This run uses the ASAP7 PDK with modified .lib files. The gates' delay, capacitance and power values were changed, so the results differ from those of the original ASAP7. The other PDK files (.lef, .gds, wire RC) are unchanged.

[src/rtl/vga_pkg.sv]
// Shared constants and types for the VGA pattern generator.
//   H_ACTIVE / V_ACTIVE : visible raster size in pixels
//   BAR_W               : width of one colour bar
//   mode_e              : pattern selection (BARS, CHECKER, GRADIENT, BOX)
//   BAR_* / bar_color() : 1-bit-per-channel colours of the eight bars
package vga_pkg;

  localparam int H_ACTIVE = 640;
  localparam int V_ACTIVE = 480;
  localparam int BAR_W    = 80;

  typedef enum logic [1:0] {
    BARS     = 2'd0,
    CHECKER  = 2'd1,
    GRADIENT = 2'd2,
    BOX      = 2'd3
  } mode_e;

  // One bit per channel; expanded to the full channel width by the user.
  typedef struct packed {
    logic r;
    logic g;
    logic b;
  } bar_rgb_t;

  localparam bar_rgb_t BAR_WHITE   = 3'b111;
  localparam bar_rgb_t BAR_YELLOW  = 3'b110;
  localparam bar_rgb_t BAR_CYAN    = 3'b011;
  localparam bar_rgb_t BAR_GREEN   = 3'b010;
  localparam bar_rgb_t BAR_MAGENTA = 3'b101;
  localparam bar_rgb_t BAR_RED     = 3'b100;
  localparam bar_rgb_t BAR_BLUE    = 3'b001;
  localparam bar_rgb_t BAR_BLACK   = 3'b000;

  // Colour of bar number idx, counted from the left edge.
  function automatic bar_rgb_t bar_color(input logic [2:0] idx);
    bar_color = BAR_BLACK;
    case (idx)
      3'd0: bar_color = BAR_WHITE;
      3'd1: bar_color = BAR_YELLOW;
      3'd2: bar_color = BAR_CYAN;
      3'd3: bar_color = BAR_GREEN;
      3'd4: bar_color = BAR_MAGENTA;
      3'd5: bar_color = BAR_RED;
      3'd6: bar_color = BAR_BLUE;
      default: bar_color = BAR_BLACK;
    endcase
  endfunction

endpackage

[src/rtl/vga_pattern_gen_if.sv]
// Video bus between a VGA timing controller (master) and the pattern
// generator (slave).
//   h_sync_in, v_sync_in   : controller syncs, active-low
//   display_enable         : high in the visible region
//   x_count, y_count       : current pixel coordinates
//   h_sync, v_sync         : syncs delayed to line up with the colour
//   red, green, blue       : pixel colour, COLOR_W bits per channel
//   mode, frame_count      : active pattern and frames since reset
interface vga_pattern_gen_if #(parameter int COLOR_W = 4);

  logic               h_sync_in;
  logic               v_sync_in;
  logic               display_enable;
  logic [9:0]         x_count;
  logic [9:0]         y_count;
  logic               h_sync;
  logic               v_sync;
  logic [COLOR_W-1:0] red;
  logic [COLOR_W-1:0] green;
  logic [COLOR_W-1:0] blue;
  logic [1:0]         mode;
  logic [7:0]         frame_count;

  modport master (
    output h_sync_in, v_sync_in, display_enable, x_count, y_count,
    input  h_sync, v_sync, red, green, blue, mode, frame_count
  );

  modport slave (
    input  h_sync_in, v_sync_in, display_enable, x_count, y_count,
    output h_sync, v_sync, red, green, blue, mode, frame_count
  );

endinterface

[src/rtl/vga_btn_sync.sv]
// Two-flop synchroniser for an asynchronous pushbutton plus a one-cycle
// rising-edge pulse on the synchronised level.
//   clk       : pixel clock
//   reset     : asynchronous, active-low
//   btn_async : raw button level
//   btn_rise  : high for one cycle after each synchronised 0->1 transition
module vga_btn_sync (
  input  logic clk,
  input  logic reset,
  input  logic btn_async,
  output logic btn_rise
);

  logic btn_meta;
  logic btn_sync;
  logic btn_prev;

  // NOTE: sequential state uses non-blocking assignments so every flop
  // samples the pre-edge value of its source, giving a true shift chain.
  always_ff @(posedge clk or negedge reset) begin
    if (!reset) begin
      btn_meta <= 1'b0;
      btn_sync <= 1'b0;
      btn_prev <= 1'b0;
    end else begin
      btn_meta <= btn_async;
      btn_sync <= btn_meta;
      btn_prev <= btn_sync;
    end
  end

  assign btn_rise = btn_sync & ~btn_prev;

endmodule

[src/rtl/vga_pattern_gen.sv]
// VGA test-pattern generator. Picks a colour for each incoming pixel from
// one of four patterns, blanks it outside the visible region, and re-times
// syncs and colour through a matched two-stage pipeline.
//   clk      : 25 MHz pixel clock
//   reset    : asynchronous, active-low
//   mode_btn : asynchronous pushbutton; each press advances the pattern at
//              the next frame start
//   vga      : video bus (slave side), see vga_pattern_gen_if
module vga_pattern_gen
  import vga_pkg::*;
#(
  parameter int COLOR_W  = 4,
  parameter int BOX_SIZE = 32
) (
  input  logic             clk,
  input  logic             reset,
  input  logic             mode_btn,
  vga_pattern_gen_if.slave vga
);

  localparam logic [9:0]         BOX_X_MAX = 10'(H_ACTIVE - BOX_SIZE);
  localparam logic [9:0]         BOX_Y_MAX = 10'(V_ACTIVE - BOX_SIZE);
  localparam logic [10:0]        BOX_SPAN  = 11'(BOX_SIZE);
  localparam logic [COLOR_W-1:0] C_FULL    = '1;
  localparam logic [COLOR_W-1:0] C_HALF    = COLOR_W'(1 << (COLOR_W - 1));

  // ---------------------------------------------------------------------
  // Frame-rate control: frame counter, mode selection, bouncing box
  // ---------------------------------------------------------------------
  logic       btn_rise;
  logic       vs_prev;
  logic       frame_start;
  logic       pending;
  logic [1:0] mode_q;
  logic [7:0] frame_cnt;
  logic [9:0] box_x, box_y;
  logic [9:0] next_x, next_y;
  logic       dir_x, dir_y;   // 1 = moving towards larger coordinates

  vga_btn_sync u_btn_sync (
    .clk       (clk),
    .reset     (reset),
    .btn_async (mode_btn),
    .btn_rise  (btn_rise)
  );

  assign frame_start = vs_prev & ~vga.v_sync_in;
  assign next_x      = dir_x ? box_x + 10'd1 : box_x - 10'd1;
  assign next_y      = dir_y ? box_y + 10'd1 : box_y - 10'd1;

  always_ff @(posedge clk or negedge reset) begin
    if (!reset) begin
      vs_prev   <= 1'b1;
      pending   <= 1'b0;
      mode_q    <= BARS;
      frame_cnt <= 8'd0;
      box_x     <= 10'd0;
      box_y     <= 10'd0;
      dir_x     <= 1'b1;
      dir_y     <= 1'b1;
    end else begin
      vs_prev <= vga.v_sync_in;
      // A press seen on the frame-start cycle itself survives the clear.
      pending <= btn_rise | (pending & ~frame_start);
      if (frame_start) begin
        frame_cnt <= frame_cnt + 8'd1;
        if (pending) mode_q <= mode_q + 2'd1;
        box_x <= next_x;
        box_y <= next_y;
        // Turn around on the same frame the box touches a wall.
        if (next_x == 10'd0 || next_x == BOX_X_MAX) dir_x <= ~dir_x;
        if (next_y == 10'd0 || next_y == BOX_Y_MAX) dir_y <= ~dir_y;
      end
    end
  end

  // ---------------------------------------------------------------------
  // Pattern selection (feeds pipeline stage 1)
  // ---------------------------------------------------------------------
  logic [COLOR_W-1:0] pix_r, pix_g, pix_b;
  bar_rgb_t           bar;
  logic               in_box;

  // NOTE: every output of this block is given a default first, so no
  // branch can leave a value unassigned and infer a latch.
  always_comb begin
    pix_r  = '0;
    pix_g  = '0;
    pix_b  = '0;
    bar    = bar_color(3'(vga.x_count / 10'(BAR_W)));
    in_box = ({1'b0, vga.x_count} >= {1'b0, box_x}) &&
             ({1'b0, vga.x_count} <  ({1'b0, box_x} + BOX_SPAN)) &&
             ({1'b0, vga.y_count} >= {1'b0, box_y}) &&
             ({1'b0, vga.y_count} <  ({1'b0, box_y} + BOX_SPAN));
    case (mode_e'(mode_q))
      BARS: begin
        if (vga.x_count < 10'(H_ACTIVE)) begin
          pix_r = {COLOR_W{bar.r}};
          pix_g = {COLOR_W{bar.g}};
          pix_b = {COLOR_W{bar.b}};
        end
      end
      CHECKER: begin
        if (vga.x_count[5] ^ vga.y_count[5]) begin
          pix_r = C_FULL;
          pix_g = C_FULL;
          pix_b = C_FULL;
        end
      end
      GRADIENT: begin
        pix_r = COLOR_W'(vga.x_count[9:6]);
        pix_g = COLOR_W'(vga.y_count[8:5]);
        pix_b = COLOR_W'(frame_cnt[3:0]);
      end
      BOX: begin
        if (in_box) begin
          pix_r = C_FULL;
          pix_g = C_FULL;
          pix_b = C_FULL;
        end else begin
          pix_b = C_HALF;
        end
      end
      default: ;
    endcase
  end

  // ---------------------------------------------------------------------
  // Stage 1 registers the chosen colour; stage 2 applies blanking. Syncs
  // ride the same two stages so nothing skews.
  // ---------------------------------------------------------------------
  logic [COLOR_W-1:0] s1_r, s1_g, s1_b;
  logic               s1_de, s1_hs, s1_vs;
  logic [COLOR_W-1:0] s2_r, s2_g, s2_b;
  logic               s2_hs, s2_vs;

  always_ff @(posedge clk or negedge reset) begin
    if (!reset) begin
      s1_r  <= '0;
      s1_g  <= '0;
      s1_b  <= '0;
      s1_de <= 1'b0;
      s1_hs <= 1'b1;
      s1_vs <= 1'b1;
      s2_r  <= '0;
      s2_g  <= '0;
      s2_b  <= '0;
      s2_hs <= 1'b1;
      s2_vs <= 1'b1;
    end else begin
      s1_r  <= pix_r;
      s1_g  <= pix_g;
      s1_b  <= pix_b;
      s1_de <= vga.display_enable;
      s1_hs <= vga.h_sync_in;
      s1_vs <= vga.v_sync_in;
      s2_r  <= s1_de ? s1_r : '0;
      s2_g  <= s1_de ? s1_g : '0;
      s2_b  <= s1_de ? s1_b : '0;
      s2_hs <= s1_hs;
      s2_vs <= s1_vs;
    end
  end

  assign vga.red         = s2_r;
  assign vga.green       = s2_g;
  assign vga.blue        = s2_b;
  assign vga.h_sync      = s2_hs;
  assign vga.v_sync      = s2_vs;
  assign vga.mode        = mode_q;
  assign vga.frame_count = frame_cnt;

endmodule

[src/flat_wrapper.sv]
// flat-port wrapper written by rule: the top's interface ports become plain ports
module vga_pattern_gen_flat import vga_pkg::*;
#(
  parameter int COLOR_W  = 4,
  parameter int BOX_SIZE = 32
)
  (clk, reset, mode_btn, vga_h_sync_in, vga_v_sync_in, vga_display_enable, vga_x_count, vga_y_count, vga_h_sync, vga_v_sync, vga_red, vga_green, vga_blue, vga_mode, vga_frame_count);
  vga_pattern_gen_if #(.COLOR_W(COLOR_W)) vga_i ();
  input  logic clk;
  input  logic reset;
  input  logic mode_btn;
  input wire logic [$bits(vga_i.h_sync_in)-1:0] vga_h_sync_in;
  input wire logic [$bits(vga_i.v_sync_in)-1:0] vga_v_sync_in;
  input wire logic [$bits(vga_i.display_enable)-1:0] vga_display_enable;
  input wire logic [$bits(vga_i.x_count)-1:0] vga_x_count;
  input wire logic [$bits(vga_i.y_count)-1:0] vga_y_count;
  output wire logic [$bits(vga_i.h_sync)-1:0] vga_h_sync;
  output wire logic [$bits(vga_i.v_sync)-1:0] vga_v_sync;
  output wire logic [$bits(vga_i.red)-1:0] vga_red;
  output wire logic [$bits(vga_i.green)-1:0] vga_green;
  output wire logic [$bits(vga_i.blue)-1:0] vga_blue;
  output wire logic [$bits(vga_i.mode)-1:0] vga_mode;
  output wire logic [$bits(vga_i.frame_count)-1:0] vga_frame_count;
  assign vga_i.h_sync_in = vga_h_sync_in;
  assign vga_i.v_sync_in = vga_v_sync_in;
  assign vga_i.display_enable = vga_display_enable;
  assign vga_i.x_count = vga_x_count;
  assign vga_i.y_count = vga_y_count;
  assign vga_h_sync = vga_i.h_sync;
  assign vga_v_sync = vga_i.v_sync;
  assign vga_red = vga_i.red;
  assign vga_green = vga_i.green;
  assign vga_blue = vga_i.blue;
  assign vga_mode = vga_i.mode;
  assign vga_frame_count = vga_i.frame_count;
  vga_pattern_gen #(.COLOR_W(COLOR_W), .BOX_SIZE(BOX_SIZE)) u_core (.clk(clk), .reset(reset), .mode_btn(mode_btn), .vga(vga_i));
endmodule
[config.mk]
export PLATFORM = asap7
export DESIGN_NAME = vga_pattern_gen_flat
export DESIGN_NICKNAME = d
export VERILOG_FILES = /design/src/rtl/vga_pkg.sv /design/src/rtl/vga_pattern_gen_if.sv /design/src/rtl/vga_btn_sync.sv /design/src/rtl/vga_pattern_gen.sv /design/src/flat_wrapper.sv
export SDC_FILE = /design/constraint.sdc
export NUM_CORES = 1
export LEC_CHECK = 0
export BUFFER_PORTS_ARGS = -buffer_cell BUFx4_ASAP7_75t_R
export CORE_ASPECT_RATIO = 0.5
export CORE_MARGIN = 1
export CORE_UTILIZATION = 65
export CORNER = TC
export CTS_BUF_LIST = BUFx4_ASAP7_75t_R BUFx8_ASAP7_75t_R BUFx16f_ASAP7_75t_R
export CTS_CLUSTER_SIZE = 25
export DETAILED_ROUTE_END_ITERATION = 7
export PLACE_DENSITY = 0.88
export REMOVE_ABC_BUFFERS = 1
export SETUP_SLACK_MARGIN = 50.0
export SYNTH_ARGS = -nofsm -noshare
export SYNTH_HDL_FRONTEND = slang
export SYNTH_SLANG_ARGS = --single-unit
export TC_NLDM_LIB_FILES = /design/modified/asap7sc7p5t_AO_RVT_TT_nldm_211120.lib /design/modified/asap7sc7p5t_INVBUF_RVT_TT_nldm_220122.lib /design/modified/asap7sc7p5t_OA_RVT_TT_nldm_211120.lib /design/modified/asap7sc7p5t_SIMPLE_RVT_TT_nldm_211120.lib /design/modified/asap7sc7p5t_SEQ_RVT_TT_nldm_220123.lib
[constraint.sdc]
# times in ps, capacitances in fF
create_clock -name clk -period 920 [get_ports clk]
set_input_delay 92 -clock clk [delete_from_list [all_inputs] [get_ports clk]]
set_output_delay 92 -clock clk [all_outputs]
set_load 2 [all_outputs]
[asap7_excerpts/config.mk]
# Excerpt of asap7/config.mk
# The design's config.mk overrides what is set with ?=.
export DONT_USE_CELLS          = *x1p*_ASAP7* *xp*_ASAP7*
export DONT_USE_CELLS          += SDF* ICG*
export PLACE_DENSITY ?= 0.60
export MIN_ROUTING_LAYER       ?= M2
export MIN_CLK_ROUTING_LAYER   ?= M4
export MAX_ROUTING_LAYER       ?= M7
[asap7_excerpts/tech.lef]
# Excerpt of asap7/lef/asap7_tech_1x_201209.lef
LAYER M1
  TYPE ROUTING ;
  DIRECTION VERTICAL ;
  PITCH 0.036 ;
  WIDTH 0.018 ;
END M1
LAYER M2
  TYPE ROUTING ;
  DIRECTION HORIZONTAL ;
  WIDTH 0.018 ;
  PITCH 0.045 0.036 ;
END M2
LAYER M3
  TYPE ROUTING ;
  DIRECTION VERTICAL ;
  PITCH 0.036 ;
  WIDTH 0.018 ;
END M3
LAYER M4
  TYPE ROUTING ;
  DIRECTION HORIZONTAL ;
  PITCH 0.048 ;
  WIDTH 0.024 ;
END M4
LAYER M5
  TYPE ROUTING ;
  DIRECTION VERTICAL ;
  PITCH 0.048 ;
  WIDTH 0.024 ;
END M5
LAYER M6
  TYPE ROUTING ;
  DIRECTION HORIZONTAL ;
  PITCH 0.064 ;
  WIDTH 0.032 ;
END M6
LAYER M7
  TYPE ROUTING ;
  DIRECTION VERTICAL ;
  PITCH 0.064 ;
  WIDTH 0.032 ;
  TYPE ROUTING ;
  DIRECTION VERTICAL ;
END M7
# Excerpt of asap7/lef/asap7sc7p5t_28_R_1x_220121a.lef
SITE asap7sc7p5t
  CLASS CORE ;
  SIZE 0.054 BY 0.270 ;
END asap7sc7p5t
[asap7_excerpts/setRC.tcl]
# Excerpt of asap7/setRC.tcl
# kohm/um and fF/um, for estimates until the routed wires are extracted.
set_layer_rc -layer M2 -resistance 4.62311E-02 -capacitance 1.84542E-01
set_layer_rc -layer M3 -resistance 3.63251E-02 -capacitance 1.53955E-01
set_layer_rc -layer M4 -resistance 2.03083E-02 -capacitance 1.89434E-01
set_layer_rc -layer M5 -resistance 1.93005E-02 -capacitance 1.71593E-01
set_layer_rc -layer M6 -resistance 1.18619E-02 -capacitance 1.76146E-01
set_layer_rc -layer M7 -resistance 1.25311E-02 -capacitance 1.47030E-01
set_wire_rc -signal -resistance 3.23151E-02 -capacitance 1.73323E-01
set_wire_rc -clock -resistance 5.13971E-02 -capacitance 1.44549E-01
[asap7_excerpts/modified/cells.lib]
/* Modified .lib (not the original ASAP7 values) */
/* An excerpt, not the whole library; the values are the modified ones that the flow read. Cells:
   for some kinds of gate, the type with the most total area after synthesis of the first run. It
   also covers part of the worst setup path after layout of the first run. Some of that path's arcs
   have their delay table, with only the index points near the path's slews and loads. Where several
   tables fit an arc's edges, the slowest sets its delay; tables that set no delay on this path are
   left out. Further tables are examples, with their first few index points only. Units and nominal
   conditions, the same in each file, are given once. Everything else is left out. */
/* /design/modified/asap7sc7p5t_AO_RVT_TT_nldm_211120.lib (modified) */
library (asap7sc7p5t_AO_RVT_TT_nldm_211120) {
  delay_model : table_lookup;
  capacitive_load_unit (1,ff);
  leakage_power_unit : "1pW";
  time_unit : "1ps";
  voltage_unit : "1V";
  nom_voltage : 0.7;
  lu_table_template (delay_template_7x7_x1) {
    variable_1 : input_net_transition;
    variable_2 : total_output_net_capacitance;
  }
  cell (AO21x1_ASAP7_75t_R) {
    area : 0.08748;
    leakage_power () {
      value : 60.6665;
    }
    pin (Y) {
      direction : output;
      function : "(A1 * A2) + (B)";
    }
    pin (A1) {
      direction : input;
      capacitance : 0.472621;
    }
    pin (A2) {
      direction : input;
      capacitance : 0.484517;
    }
    pin (B) {
      direction : input;
      capacitance : 0.485126;
    }
  }
  cell (AOI211x1_ASAP7_75t_R) {
    area : 0.17496;
    pin (Y) {
      direction : output;
      function : "(!A1 * !B * !C) + (!A2 * !B * !C)";
      timing () {
        related_pin : "A2";
        timing_sense : negative_unate;
        timing_type : combinational;
        cell_rise (delay_template_7x7_x1) {
          index_1 ("5, 10");
          index_2 ("0.72, 1.44, 2.88");
          values ( \
            "10.2161, 13.4979, 19.9607", \
            "11.123, 14.4407, 20.9389" \
          );
        }
      }
    }
    pin (A1) {
      direction : input;
      capacitance : 0.698149;
    }
    pin (A2) {
      direction : input;
      capacitance : 0.769299;
    }
    pin (B) {
      direction : input;
      capacitance : 0.748571;
    }
    pin (C) {
      direction : input;
      capacitance : 0.819561;
    }
  }
}
/* /design/modified/asap7sc7p5t_INVBUF_RVT_TT_nldm_220122.lib (modified) */
library (asap7sc7p5t_INVBUF_RVT_TT_nldm_211120) {
  lu_table_template (delay_template_7x7_x1) {
    variable_1 : input_net_transition;
    variable_2 : total_output_net_capacitance;
  }
  power_lut_template (power_template_7x7_x1) {
    variable_1 : input_transition_time;
    variable_2 : total_output_net_capacitance;
  }
  cell (BUFx2_ASAP7_75t_R) {
    area : 0.0729;
    leakage_power () {
      value : 75.0343;
    }
    pin (Y) {
      direction : output;
      function : "A";
      timing () {
        related_pin : "A";
        timing_sense : positive_unate;
        timing_type : combinational;
        cell_rise (delay_template_7x7_x1) {
          index_1 ("5, 10, 20");
          index_2 ("1.44, 2.88, 5.76");
          values ( \
            "16.6249, 19.8799, 25.7453", \
            "18.3701, 21.5566, 27.5295", \
            "21.5415, 24.7495, 30.589" \
          );
        }
      }
    }
    pin (A) {
      direction : input;
      capacitance : 0.432766;
    }
  }
  cell (INVx1_ASAP7_75t_R) {
    area : 0.04374;
    leakage_power () {
      value : 22.5099;
    }
    pin (Y) {
      direction : output;
      function : "!A";
      timing () {
        related_pin : "A";
        timing_sense : negative_unate;
        timing_type : combinational;
        cell_fall (delay_template_7x7_x1) {
          index_1 ("80, 160");
          index_2 ("0.72, 1.44, 2.88, 5.76, 11.52");
          values ( \
            "18.399, 25.141, 35.1884, 49.971, 72.1184", \
            "23.8696, 33.1132, 47.0274, 67.552, 97.657" \
          );
        }
      }
      internal_power () {
        related_pin : "A";
        rise_power (power_template_7x7_x1) {
          index_1 ("5, 10, 20");
          index_2 ("0.72, 1.44, 2.88");
          values ( \
            "0.0620038, 0.0636261, 0.0647221", \
            "0.0592809, 0.0608114, 0.0612801", \
            "0.0583262, 0.0592936, 0.0612168" \
          );
        }
      }
    }
    pin (A) {
      direction : input;
      capacitance : 0.719116;
    }
  }
}
/* /design/modified/asap7sc7p5t_OA_RVT_TT_nldm_211120.lib (modified) */
library (asap7sc7p5t_OA_RVT_TT_nldm_211120) {
  lu_table_template (delay_template_7x7_x1) {
    variable_1 : input_net_transition;
    variable_2 : total_output_net_capacitance;
  }
  cell (OA21x2_ASAP7_75t_R) {
    area : 0.10206;
    leakage_power () {
      value : 117.363;
    }
    pin (Y) {
      direction : output;
      function : "(A1 * B) + (A2 * B)";
      timing () {
        related_pin : "B";
        timing_sense : positive_unate;
        timing_type : combinational;
        when : "(A1 * !A2)";
        cell_rise (delay_template_7x7_x1) {
          index_1 ("10, 20");
          index_2 ("1.44, 2.88");
          values ( \
            "26.1557, 30.3463", \
            "28.7649, 32.9489" \
          );
        }
      }
    }
    pin (A1) {
      direction : input;
      capacitance : 0.626793;
    }
    pin (A2) {
      direction : input;
      capacitance : 0.660927;
    }
    pin (B) {
      direction : input;
      capacitance : 0.647099;
    }
  }
}
/* /design/modified/asap7sc7p5t_SIMPLE_RVT_TT_nldm_211120.lib (modified) */
library (asap7sc7p5t_SIMPLE_RVT_TT_nldm_211120) {
  lu_table_template (delay_template_7x7_x1) {
    variable_1 : input_net_transition;
    variable_2 : total_output_net_capacitance;
  }
  power_lut_template (power_template_7x7_x1) {
    variable_1 : input_transition_time;
    variable_2 : total_output_net_capacitance;
  }
  cell (AND2x2_ASAP7_75t_R) {
    area : 0.08748;
    leakage_power () {
      value : 67.4037;
    }
    pin (Y) {
      direction : output;
      function : "(A * B)";
    }
    pin (A) {
      direction : input;
      capacitance : 0.463993;
    }
    pin (B) {
      direction : input;
      capacitance : 0.505269;
    }
  }
  cell (AND3x1_ASAP7_75t_R) {
    area : 0.08748;
    pin (Y) {
      direction : output;
      function : "(A * B * C)";
      timing () {
        related_pin : "B";
        timing_sense : positive_unate;
        timing_type : combinational;
        cell_fall (delay_template_7x7_x1) {
          index_1 ("20, 40, 80");
          index_2 ("0.72, 1.44, 2.88");
          values ( \
            "20.7462, 23.5604, 28.7002", \
            "26.11, 29.0277, 34.2834", \
            "33.4158, 36.4954, 41.8607" \
          );
        }
      }
    }
    pin (A) {
      direction : input;
      capacitance : 0.566165;
    }
    pin (B) {
      direction : input;
      capacitance : 0.530894;
    }
    pin (C) {
      direction : input;
      capacitance : 0.530198;
    }
  }
  cell (FAx1_ASAP7_75t_R) {
    area : 0.20412;
    pin (CON) {
      direction : output;
      function : "(!A * !B) + (!A * !CI) + (!B * !CI)";
      timing () {
        related_pin : "CI";
        timing_sense : negative_unate;
        timing_type : combinational;
        when : "(!A * B)";
        cell_rise (delay_template_7x7_x1) {
          index_1 ("10, 20, 40");
          index_2 ("1.44, 2.88, 5.76, 11.52");
          values ( \
            "35.1935, 50.739, 81.7954, 143.147", \
            "39.4166, 54.9409, 85.9425, 147.27", \
            "48.3941, 63.9257, 94.7315, 156.159" \
          );
        }
      }
    }
    pin (SN) {
      direction : output;
      function : "(A * B * !CI) + (A * !B * CI) + (!A * B * CI) + (!A * !B * !CI)";
    }
    pin (A) {
      direction : input;
      capacitance : 1.91831;
    }
    pin (B) {
      direction : input;
      capacitance : 2.09655;
    }
    pin (CI) {
      direction : input;
      capacitance : 1.56918;
    }
  }
  cell (MAJx2_ASAP7_75t_R) {
    area : 0.13122;
    leakage_power () {
      value : 70.7908;
    }
    pin (Y) {
      direction : output;
      function : "(A * B) + (A * C) + (B * C)";
    }
    pin (A) {
      direction : input;
      capacitance : 0.627499;
    }
    pin (B) {
      direction : input;
      capacitance : 1.1841;
    }
    pin (C) {
      direction : input;
      capacitance : 1.00696;
    }
  }
  cell (NAND2x1_ASAP7_75t_R) {
    area : 0.08748;
    leakage_power () {
      value : 35.5818;
    }
    pin (Y) {
      direction : output;
      function : "(!A) + (!B)";
      timing () {
        related_pin : "A";
        timing_sense : negative_unate;
        timing_type : combinational;
        cell_rise (delay_template_7x7_x1) {
          index_1 ("5, 10");
          index_2 ("0.72, 1.44");
          values ( \
            "10.0658, 12.9411", \
            "11.7297, 14.6994" \
          );
        }
      }
    }
    pin (A) {
      direction : input;
      capacitance : 0.792146;
    }
    pin (B) {
      direction : input;
      capacitance : 0.792265;
    }
  }
  cell (NOR2x1_ASAP7_75t_R) {
    area : 0.08748;
    leakage_power () {
      value : 34.4664;
    }
    pin (Y) {
      direction : output;
      function : "(!A * !B)";
      timing () {
        related_pin : "A";
        timing_sense : negative_unate;
        timing_type : combinational;
        cell_rise (delay_template_7x7_x1) {
          index_1 ("5, 10");
          index_2 ("0.72, 1.44, 2.88");
          values ( \
            "12.8197, 16.695, 24.3296", \
            "14.8966, 18.8025, 26.4767" \
          );
        }
      }
    }
    pin (A) {
      direction : input;
      capacitance : 0.911238;
    }
    pin (B) {
      direction : input;
      capacitance : 0.925634;
    }
  }
  cell (OR2x2_ASAP7_75t_R) {
    area : 0.08748;
    leakage_power () {
      value : 81.1004;
    }
    pin (Y) {
      direction : output;
      function : "(A) + (B)";
    }
    pin (A) {
      direction : input;
      capacitance : 0.526986;
    }
    pin (B) {
      direction : input;
      capacitance : 0.541595;
    }
  }
  cell (OR5x1_ASAP7_75t_R) {
    area : 0.11664;
    pin (Y) {
      direction : output;
      function : "(A) + (B) + (C) + (D) + (E)";
      timing () {
        related_pin : "E";
        timing_sense : positive_unate;
        timing_type : combinational;
        cell_fall (delay_template_7x7_x1) {
          index_1 ("20, 40");
          index_2 ("0.72, 1.44");
          values ( \
            "60.0344, 65.6467", \
            "64.0403, 69.6696" \
          );
        }
      }
    }
    pin (A) {
      direction : input;
      capacitance : 0.537327;
    }
    pin (B) {
      direction : input;
      capacitance : 0.488454;
    }
    pin (C) {
      direction : input;
      capacitance : 0.486726;
    }
    pin (D) {
      direction : input;
      capacitance : 0.487381;
    }
    pin (E) {
      direction : input;
      capacitance : 0.526182;
    }
  }
  cell (TIEHIx1_ASAP7_75t_R) {
    area : 0.04374;
    leakage_power () {
      value : 0.517331;
    }
    pin (H) {
      direction : output;
      function : "1";
    }
  }
  cell (XNOR2x1_ASAP7_75t_R) {
    area : 0.17496;
    pin (Y) {
      direction : output;
      function : "(A * B) + (!A * !B)";
      timing () {
        related_pin : "B";
        timing_sense : positive_unate;
        timing_type : combinational;
        when : "A";
        cell_rise (delay_template_7x7_x1) {
          index_1 ("5, 10, 20");
          index_2 ("0.72, 1.44");
          values ( \
            "17.4292, 19.301", \
            "18.4599, 20.3301", \
            "20.5459, 22.3718" \
          );
        }
      }
    }
    pin (A) {
      direction : input;
      capacitance : 1.41319;
    }
    pin (B) {
      direction : input;
      capacitance : 1.41021;
    }
  }
  cell (XNOR2x2_ASAP7_75t_R) {
    area : 0.16038;
    leakage_power () {
      value : 144.288;
    }
    pin (Y) {
      direction : output;
      function : "(A * B) + (!A * !B)";
      internal_power () {
        related_pin : "B";
        when : "!A";
        rise_power (power_template_7x7_x1) {
          index_1 ("5, 10, 20");
          index_2 ("1.44, 2.88");
          values ( \
            "0.254639, 0.258715", \
            "0.252581, 0.256487", \
            "0.249549, 0.253456" \
          );
        }
      }
    }
    pin (A) {
      direction : input;
      capacitance : 0.904569;
    }
    pin (B) {
      direction : input;
      capacitance : 0.874524;
    }
  }
}
/* /design/modified/asap7sc7p5t_SEQ_RVT_TT_nldm_220123.lib (modified) */
library (asap7sc7p5t_SEQ_RVT_TT_nldm_220123) {
  lu_table_template (delay_template_7x7) {
    variable_1 : input_net_transition;
    variable_2 : total_output_net_capacitance;
  }
  power_lut_template (passive_power_template_7x1) {
    variable_1 : input_transition_time;
  }
  cell (DFFASRHQNx1_ASAP7_75t_R) {
    area : 0.37908;
    leakage_power () {
      value : 193.332;
    }
    pin (QN) {
      direction : output;
      function : "IQN";
      timing () {
        related_pin : "CLK";
        timing_sense : non_unate;
        timing_type : rising_edge;
        cell_rise (delay_template_7x7) {
          index_1 ("10, 20, 40");
          index_2 ("11.52, 23.04");
          values ( \
            "129.294, 185.878", \
            "133.45, 189.842", \
            "140.281, 196.866" \
          );
        }
      }
    }
    pin (CLK) {
      direction : input;
      capacitance : 0.490673;
      internal_power () {
        when : "(!D * !RESETN * !SETN * !QN)";
        rise_power (passive_power_template_7x1) {
          index_1 ("5, 10");
          values ( \
            "0.170889, 0.169029" \
          );
        }
      }
    }
    pin (D) {
      direction : input;
      capacitance : 0.59538;
    }
    pin (RESETN) {
      direction : input;
      capacitance : 0.784177;
    }
    pin (SETN) {
      direction : input;
      capacitance : 1.14422;
    }
    ff (IQN,IQNN) {
      clear : "!SETN";
      clocked_on : "CLK";
      next_state : "!D";
      preset : "!RESETN";
    }
  }
}
(results with the modified .lib)
# Cells and area after synthesis of the first run, for the excerpt's cell types
# synth_cells_by_type
cell_type	n	total_area_um2
DFFASRHQNx1	65	24.640
XNOR2x2	34	5.453
INVx1	57	2.493
AO21x1	27	2.362
NOR2x1	25	2.187
BUFx2	28	2.041
AND2x2	23	2.012
OA21x2	19	1.939
OR2x2	20	1.750
AND3x1	18	1.575
NAND2x1	17	1.487
MAJx2	8	1.050
AOI211x1	5	0.875
FAx1	3	0.612
OR5x1	3	0.350
XNOR2x1	2	0.350
TIEHIx1	1	0.044
other types (22)	115	14.084
total	470	65.304

# Worst setup path after layout of the first run, arc by arc
# With extracted wires. A load is pins plus wire; the timer also models wire resistance, so a delay can differ from the table's value at that load.
# layout_launch
path_kind	register to register
launch_clk_at_ps	59.6
# layout_arcs
cell_type	pins	edges	input_wire_delay_ps	input_transition_ps	output_load_fF	cell_delay_ps	out_arrival_ps
DFFASRHQNx1	CLK to QN	rise to rise	0.0	23.5	12.58	138.5	198.1
INVx1	A to Y	rise to fall	2.9	153.7	8.04	77.5	278.5
AO21x1	B to Y	fall to fall	0.6	96.7	0.47	27.6	306.7
AO22x1	B1 to Y	fall to fall	0.0	8.0	1.76	23.1	329.9
FAx1	CI to CON	fall to rise	0.1	15.4	4.77	73.2	403.2
INVx1	A to Y	rise to fall	0.5	149.9	1.50	32.6	436.3
OR4x1	D to Y	fall to fall	0.1	40.2	1.50	58.6	495.1
OR5x1	E to Y	fall to fall	0.1	27.0	0.60	60.5	555.7
AND3x1	B to Y	fall to fall	0.0	20.9	0.82	21.3	577.1
AOI211x1	A2 to Y	fall to rise	0.1	9.5	0.75	11.2	588.3
OA21x2	B to Y	rise to rise	0.1	16.9	1.42	27.9	616.2
XNOR2x1	B to Y	rise to rise	0.1	13.7	0.68	19.1	635.4
# layout_path_end
t_arrival_ps	635.5
required_time_ps	958.6
setup_slack_ps	323.1

(results with the modified .lib)
==> reports/qor.yml, run 1 <==
maxCapViolations: 0
portBuffers: 49
syn_area_um2: 65.3
final_cell_mix: "DFFASRHQNx1, TIEHIx1, INVx1, BUFx4, XNOR2x2"
reg2reg_to: "u_core.dir_x"
fp.dieW_um: 16.2
r2r-start: "u_core.dir_x"
wire_per_inst_um: 1.73
clkSlewWorstSetupHoldPaths_ps: 23
reg2regPathDepth: 11
ys_ff_latch: 65
cts.sinks: 65
antenna_left: 0
path_max_fanout: 15
core_area_um2: 95.5
hold_path_end: "u_core.s1_hs"
drt_iter0_drc: 121
rsz0062_at_grt: "false"
clockBufferDepth: 2
h-tree-depth: 3
p_per_area_nw_per_um2: 5170
fp.dieH_um: 9.09
seq_area_frac_synth: 0.377
skew_ps: 5.05
hp-class: "primary input to flop"
die-area_um2: 147
synth_cell_types: 39
grt_usage: 0.0941
cts_root_buf: "BUFx4"
post_dp_cell_area_um2: 71.4
vias: 4320
hold_start: "vga_h_sync_in"
drt-pass1-iter-count: 4
yosysWarnings: 1
status: "complete, no violations"
cts_made_buffers: 9
period_needed_ps: 597
cts_tree: "built"
viasPerCell: 7.08
m3_length_um: 501
stdcell_area_um2: 73.1
arrival_ps: 636
cts_resized: 0
final_nets: 584
area_growth_pct: 11.9
worst-slew-pin-transition_ps: 203
cts_setup_buffers: 0
ir_drop_uv: 1340
cp.required_ps: 959
grt_pass1_wl_um: 1770
reg2reg_slack_ps: 323
worst_setup_path_start_kind: "flop"
drive_above_1_share: 0.357
fin_setup_tns_ps: 0
row_count: 25
finalSetupViolCount: 0
wl_m4_um: 141
initial_core_util: 0.684
syn_inst: 470
insertion_delay_ps: 61
worstSetupPathType: "flop to flop"
diodes: 0
fmax_ghz: 1.68
drc_errors: 0
avgSynthCellArea_um2: 0.139
crit_path_end_kind: "flop"
nFillCells: 487
finalPower_uw: 378
slew_viol_final: 0
drt_wl_total_um: 1050
finalCritPeriodShare: 0.649
cts_hold_buf: 0
wl_m2_um: 366
leakage_uw: 0.0292
grt_overflow: 0
max_slew_margin: 0.367
globalplace.congestion: 0.547
dp_hpwl_um: 778
hold_viol: 0
grt_pass1_vias: 3926
io_pins: 50
hold_path_depth: 1
grt_max_degree: 66
==> per-stage QoR <==
step | utilization | hold WS, ps | cells | setup slack, ps
2_1_floorplan | - | 58.0 | 495 | 370
3_3_place_gp | 0.747 | 58.3 | 594 | 344
3_5_place_dp | 0.747 | 58.8 | 594 | 329
4_1_cts | 0.765 | 31.6 | 610 | 328
5_1_grt | 0.765 | 28.7 | 610 | 303
6_report | 0.765 | 33.2 | 610 | 323
==> worst max-delay path, cell delays in order, from the launching register on <==
cell,delay [ps]
DFFASRHQNx1,139
INVx1,78
AO21x1,28
AO22x1,23
FAx1,73
INVx1,33
OR4x1,59
OR5x1,60
AND3x1,21
AOI211x1,11
OA21x2,28
XNOR2x1,19
==> synth_stat cells (all sizes together) <==
library cell / n / area (um2)
AND2: 23 / 2.01
AND3: 18 / 1.57
AND4: 7 / 0.729
AND5: 5 / 0.583
AO21: 27 / 2.36
AO22: 7 / 0.919
AO221: 6 / 0.875
AO31: 1 / 0.233
AOI21: 9 / 1.05
AOI211: 5 / 0.875
AOI22: 1 / 0.146
BUF: 39 / 3.18
DFFASRHQN: 65 / 24.6
FA: 3 / 0.612
INV: 57 / 2.49
MAJ: 8 / 1.05
NAND2: 17 / 1.49
NAND3: 2 / 0.321
NOR2: 25 / 2.19
NOR3: 1 / 0.160
OA21: 19 / 1.94
OA211: 7 / 0.816
OA22: 5 / 0.729
OA31: 2 / 0.437
OAI21: 7 / 0.816
OR2: 20 / 1.75
OR3: 16 / 1.40
OR4: 12 / 1.22
OR5: 5 / 0.612
TIEHI: 1 / 0.0437
XNOR2: 36 / 5.80
XOR2: 14 / 2.25
==> where the power goes <==
group / total, uW / switching, uW / leakage, uW / internal (uW)
combinational: 188 / 94.3 / 0.0204 / 94.2
sequential: 131 / 53.5 / 0.00770 / 78.0
clock: 57.8 / 33.9 / 0.00110 / 23.9
total: 378 / 182 / 0.0292 / 196
==> layout make-up <==
class / count / area, um2 / share of cell area
clock buffers: 10 / 1.24 / 0.0170
multi-input cells: 308 / 34.9 / 0.478
repair buffers: 49 / 5.00 / 0.0684
tie cells: 65 / 2.84 / 0.0389
flip-flops and latches: 65 / 24.6 / 0.337
inverters: 57 / 2.49 / 0.0341
clock inverters: 6 / 0.467 / 0.00638
well taps: 50 / 1.46 / 0.0199
==> layer usage <==
metal  GRT usage  share of wire  vias up
M1             -              -     1662
M2         0.209           0.35     2328
M3         0.184           0.48      284
M4        0.0325           0.13       46
M5        0.0352          0.041        0
M6             0              0        0
M7             0              0        -
==> cell families after synthesis <==
family / after synthesis / share of synthesized area
simple gates: 151 / 0.215
compound gates: 96 / 0.171
buf+inv: 96 / 0.0868
flops: 65 / 0.377
xor+xnor: 50 / 0.123
fa+ha+maj: 11 / 0.0255
other cells: 1 / 0.000670
==> worst max-delay path by stage <==
stage	endpoint	depth (start not counted)	slack, ps	startpoint
after global routing	u_core.dir_x	11	303	u_core.dir_x
final	u_core.dir_x	11	323	u_core.dir_x
after detailed placement	u_core.dir_x	11	329	u_core.dir_x
after CTS	u_core.dir_x	11	328	u_core.dir_x
after global placement	u_core.dir_x	11	344	u_core.dir_x
after floorplan	u_core.dir_x	11	370	u_core.dir_x
Note: power is estimated with default switching activity, not from simulation.
==> run 2: changes to the inputs <==
Settings changed: CORE_UTILIZATION 65 to 60, PLACE_DENSITY 0.88 to 0.82.
Clock period 920 ps to 580 ps, I/O delays scaled along.
(results with the modified .lib)
==> run 2 against run 1 <==
Net effect: clock skew shrank 0.88 ps; maximum frequency is 20% higher; flip-flop and latch count unchanged; non-clock buffer count rose by 12; core utilization is 7.3 points lower; combinational power up 67%; die area up 6.9%; via count rose by 0.21%; clock-buffer cell count did not move; cell count rose by 2.6%.
==> reports/qor.yml, run 2 (synthesized netlist as in run 1, its figures left out) <==
status: "complete, no violations"  # unchanged
hold_slack_ps: 10.9  # was 33.2 ps
fp.dieW_um: 16.8  # was 16.2 um
drive_above_1_share: 0.371  # was 0.357
wl_m4_um: 118  # was 141 um
finalCritPeriodShare: 0.855  # was 0.649
drc_errors: 0  # unchanged
area_growth_pct: 13.6  # was 11.9%
clkSlewWorstSetupHoldPaths_ps: 22  # was 23 ps
drt_wl_total_um: 1070  # was 1050 um
path_buf_inv: 1  # was 2
arrival_ps: 536  # was 636 ps
wl_m2_um: 400  # was 366 um
diodes: 0  # unchanged
rsz0062_at_grt: "false"  # unchanged
dr.max_layer_used: "M5"  # unchanged
cts.sinks: 65  # unchanged
grt_max_degree: 66  # unchanged
p_per_area_nw_per_um2: 8130  # was 5170 nW/um2
worst-slew-pin-transition_ps: 168  # was 203 ps
m3_length_um: 510  # was 501 um
fp.dieH_um: 9.38  # was 9.09 um
grt_overflow: 0  # unchanged
slew_viol_final: 0  # unchanged
io_pins: 50  # unchanged
wire_per_inst_um: 1.71  # was 1.73 um
slowest_delay_ps: 105  # was 139 ps
globalplace.congestion: 0.540  # was 0.547
fin_ws_ps: 84.3  # was 323 ps
crit_path_end_kind: "flop"  # unchanged
viasPerCell: 6.92  # was 7.08
initial_core_util: 0.610  # was 0.684
fmax_ghz: 2.02  # was 1.68 GHz
finalSetupViolCount: 0  # unchanged
skew_ps: 4.17  # was 5.05 ps
crit_slowest_cell: "DFFASRHQNx1"  # unchanged
period_needed_ps: 496  # was 597 ps
die-area_um2: 157  # was 147 um2
clockBufferDepth: 2  # unchanged
final_cell_mix: "DFFASRHQNx1, TIEHIx1, INVx1, BUFx4, XNOR2x2"  # unchanged
dp_slack_ps: 65.0  # was 329 ps
post-route-util: 0.693  # was 0.765
nFillCells: 590  # was 487
final_nets: 596  # was 584
cp.required_ps: 620  # was 959 ps
path_max_fanout: 8  # was 15
cts_tree: "built"  # unchanged
hp-class: "primary input to async pin"  # was primary input to flop
h-tree-depth: 3  # unchanged
grt_usage: 0.0879  # was 0.0941
path_cells: "OR2x2 > AO22x1 > FAx1 > INVx1 > OR4x1 > OR5x1 > AND3x1 > AOI211x1 > OA21x2 > XNOR2x1"  # was INVx1 > AO21x1 > AO22x1 > FAx1 > INVx1 > OR4x1 > OR5x1 > AND3x1 > AOI211x1 > OA21x2 > XNOR2x1
row_count: 27  # was 25
maxCapViolations: 0  # unchanged
dp_hpwl_um: 799  # was 778 um
worstSetupPathType: "flop to flop"  # unchanged
ir_drop_uv: 2120  # was 1340 uV
grt_pass1_wl_um: 1800  # was 1770 um
drt_iter0_drc: 142  # was 121
max_slew_margin: 0.476  # was 0.367
insertion_delay_ps: 60  # was 61 ps
hold_viol: 0  # unchanged
grt_pass1_vias: 4007  # was 3926
drt-pass1-iter-count: 3  # was 4
cp_top_family: "simple AND/OR/NAND/NOR gates"  # unchanged
fin_setup_tns_ps: 0  # unchanged
worst_setup_path_start_kind: "flop"  # unchanged
antenna_left: 0  # unchanged
cts_made_buffers: 9  # unchanged
cts_root_buf: "BUFx4"  # unchanged
core_area_um2: 107  # was 95.5 um2
leakage_uw: 0.0299  # was 0.0292 uW
cts_resized: 0  # unchanged
portBuffers: 49  # unchanged
vias: 4329  # was 4320
run 2: cell count changes in the layout (fill, tap and decap cells not counted), sizes merged:
cell	before	now
BUF	59	71
run 2: worst reg2reg max path: stages, from the launching register on:
cell,delay (ps)
DFFASRHQNx1,105
OR2x2,43
AO22x1,24
FAx1,73
INVx1,32
OR4x1,57
OR5x1,62
AND3x1,23
AOI211x1,12
OA21x2,28
XNOR2x1,19
run 2: report_power, final:
| part | internal, uW | switching, uW |
|---|---|---|
| Sequential | 124 | 75.1 |
| Combinational | 155 | 159 |
| Clock | 37.7 | 52.7 |
run 2: routing by layer:
| metal | GRT usage | up-vias |
|---|---|---|
| M4 | 0.0290 | 37 |
| M5 | 0.0295 | 0 |
| M6 | 0 | 0 |
| M7 | 0 | - |
| M1 | - | 1684 |
| M3 | 0.171 | 260 |
| M2 | 0.201 | 2348 |
run 2: repair_timing:
action,in CTS,in global routing
hold buffers,4,0
endpoints found under the hold margin,4,0
endpoints found under the setup margin,0,1
setup buffers,0,3
run 2: final timing paths:
kind                                             from                          to  slack [ps]  cells after the start
max                                   u_core.box_x[2]                u_core.dir_x          84                     10
min                                             reset   u_core.vga.frame_count[7]          11                      1
max reg2reg                           u_core.box_x[2]                u_core.dir_x          84                     10
min reg2reg                u_core.u_btn_sync.btn_meta  u_core.u_btn_sync.btn_sync          55                      1
max in group asynchronous                       reset                u_core.dir_x         467                      1
min in group clk                        vga_h_sync_in                u_core.s1_hs          16                      2
run 2: stage by stage:
| step | total power, uW | instances | area, um2 |
|---|---|---|---|
| after floorplan | 437 | 495 | 64.9 |
| after global placement | 503 | 603 | 71.9 |
| after detailed placement | 510 | 603 | 71.9 |
| after CTS | 600 | 623 | 73.9 |
| after global routing | 631 | 626 | 74.2 |
| final | 603 | 626 | 74.2 |
run 2: final cells by class:
class,instances,area (um2),area share
clock inverter,6,0.452,0.00609
tie,65,2.84,0.0383
sequential,65,24.6,0.332
timing repair buffer,61,5.99,0.0808
clock buffer,10,1.24,0.0167
tap,54,1.57,0.0212
multi-input combinational,308,34.9,0.471
inverter,57,2.49,0.0336
==> run 3: changes to the inputs <==
Settings changed: CORE_ASPECT_RATIO 0.5 to 0.9, REMOVE_ABC_BUFFERS 1 to default.
(results with the modified .lib)
==> run 3 against run 2 <==
Net effect: sequential power barely moved; clock power fell by 3.9%; sequential share of layout area barely moved; cell count rose by 2.1%; final area barely moved; maximum frequency rose by 1.2%; flip-flop and latch count did not move; critical path depth did not move; first-iteration DRC count fell by 25%; clock skew rose by 0.65 ps; die area fell by 1.6%; critical path type unchanged; largest cell class unchanged; largest power group unchanged.
==> reports/qor.yml, run 3 (synthesized netlist as in run 1, its figures left out) <==
viasPerCell: 6.74  # was 6.92
crit_path_end_kind: "flop"  # unchanged
post-route-util: 0.697  # was 0.693
cts_tree: "built"  # unchanged
area_growth_pct: 13.7  # was 13.6%
slowest_delay_ps: 105  # about the same
worstSetupPathType: "flop to flop"  # unchanged
arrival_ps: 529  # was 536 ps
drt_iter0_drc: 107  # was 142
finalPower_uw: 597  # was 603 uW
path_cells: "OR2x2 > AO22x1 > FAx1 > INVx1 > OR4x1 > OR5x1 > AND3x1 > AOI211x1 > OA21x2 > XNOR2x1"  # unchanged
final_nets: 592  # was 596
rsz0062_at_grt: "false"  # unchanged
vias: 4309  # was 4329
dp_slack_ps: 87.5  # was 65.0 ps
startpoint: "u_core.box_x[2]"  # unchanged
final_cell_mix: "DFFASRHQNx1, TIEHIx1, INVx1, BUFx4, XNOR2x2"  # unchanged
drc_errors: 0  # unchanged
cts_hold_buf: 0  # was 4
fin_setup_tns_ps: 0  # unchanged
period_needed_ps: 490  # was 496 ps
cts.sinks: 65  # unchanged
drt_wl_total_um: 1070  # unchanged
hp-class: "primary input to flop"  # was primary input to async pin
grt_pass1_wl_um: 1810  # was 1800 um
grt_pass1_vias: 4088  # was 4007
antenna_left: 0  # unchanged
fin_ws_ps: 90.1  # was 84.3 ps
slew_viol_final: 0  # unchanged
grt_usage: 0.0889  # was 0.0879
fp.dieH_um: 11.9  # was 9.38 um
ir_drop_uv: 3800  # was 2120 uV
row_count: 36  # was 27
clockBufferDepth: 2  # unchanged
cts_resized: 0  # unchanged
worst_setup_path_start_kind: "flop"  # unchanged
grt_max_degree: 66  # unchanged
status: "complete, no violations"  # unchanged
cts_root_buf: "BUFx4"  # unchanged
cp_top_family: "simple AND/OR/NAND/NOR gates"  # unchanged
reg2regPathDepth: 10  # unchanged
path_max_fanout: 8  # unchanged
cp.required_ps: 620  # about the same
finalCritPeriodShare: 0.845  # was 0.855
diodes: 0  # unchanged
cts_setup_buffers: 0  # unchanged
crit_slowest_cell: "DFFASRHQNx1"  # unchanged
hold_viol: 0  # unchanged
worst-slew-pin-transition_ps: 190  # was 168 ps
maxCapViolations: 0  # unchanged
hold_path_depth: 1
cts_made_buffers: 9  # unchanged
r2r-start: "u_core.box_x[2]"  # unchanged
path_buf_inv: 1  # unchanged
globalplace.congestion: 0.563  # was 0.540
die-area_um2: 155  # was 157 um2
max_slew_margin: 0.406  # was 0.476
cp.depth: 10  # unchanged
hold_start: "vga_v_sync_in"
drive_above_1_share: 0.363  # was 0.371
io_pins: 50  # unchanged
portBuffers: 49  # unchanged
fmax_ghz: 2.04  # was 2.02 GHz
wire_per_inst_um: 1.67  # was 1.71 um
skew_ps: 4.82  # was 4.17 ps
initial_core_util: 0.613  # was 0.610
dp_hpwl_um: 794  # was 799 um
grt_overflow: 0  # unchanged
leakage_uw: 0.0296  # was 0.0299 uW
drt-pass1-iter-count: 4  # was 3
finalSetupViolCount: 0  # unchanged
p_per_area_nw_per_um2: 8040  # was 8130 nW/um2
clkSlewWorstSetupHoldPaths_ps: 23  # was 22 ps
fp.dieW_um: 13.0  # was 16.8 um
core_area_um2: 107  # about the same
hold_slack_ps: 5.59  # was 10.9 ps
h-tree-depth: 3  # unchanged
insertion_delay_ps: 58  # was 60 ps
==> run 3: final cells by class <==
| type | instances | area [um2] |
|---|---|---|
| clock buffer | 11 | 1.34 |
| clock inverter | 4 | 0.204 |
| fill | 543 | 32.3 |
| inverter | 57 | 2.49 |
| multi-input combinational | 308 | 34.9 |
| sequential | 65 | 24.6 |
| tap | 72 | 2.10 |
| tie | 65 | 2.84 |
| timing repair buffer | 57 | 5.66 |
==> run 3: worst reg2reg max path, stage delays in order (launching register included) <==
cell	delay (ps)
DFFASRHQNx1	105
OR2x2	43
AO22x1	23
FAx1	70
INVx1	30
OR4x1	58
OR5x1	61
AND3x1	21
AOI211x1	12
OA21x2	29
XNOR2x1	20
==> run 3: worst paths after layout <==
kind	end	slack (ps)
max	u_core.dir_x	90
min	u_core.vs_prev	6
max reg2reg	u_core.dir_x	90
min reg2reg	u_core.vga.h_sync	57
max in group asynchronous	u_core.vga.v_sync	468
min in group asynchronous	u_core.vga.frame_count[5]	16
==> run 3: routing by layer <==
metal	share of wire	GRT usage	wire, um	vias up
M1	-	-	-	1676
M2	0.35	0.188	374	2408
M3	0.54	0.197	577	191
M4	0.082	0.0282	88	34
M5	0.026	0.0175	28	0
M6	0	0	0	0
M7	0	0	0	-
==> run 3: where the power goes <==
part / internal, uW / switching [uW]
Combinational: 152 / 161
Sequential: 124 / 72.7
Clock: 39.2 / 47.7
==> run 3: metrics by stage <==
stage,cell area [um2],std cells
2_1_floorplan,68.1,534
3_3_place_gp,72.5,621
3_5_place_dp,72.5,621
4_1_cts,74.0,636
5_1_grt,74.2,639
6_report,74.2,639
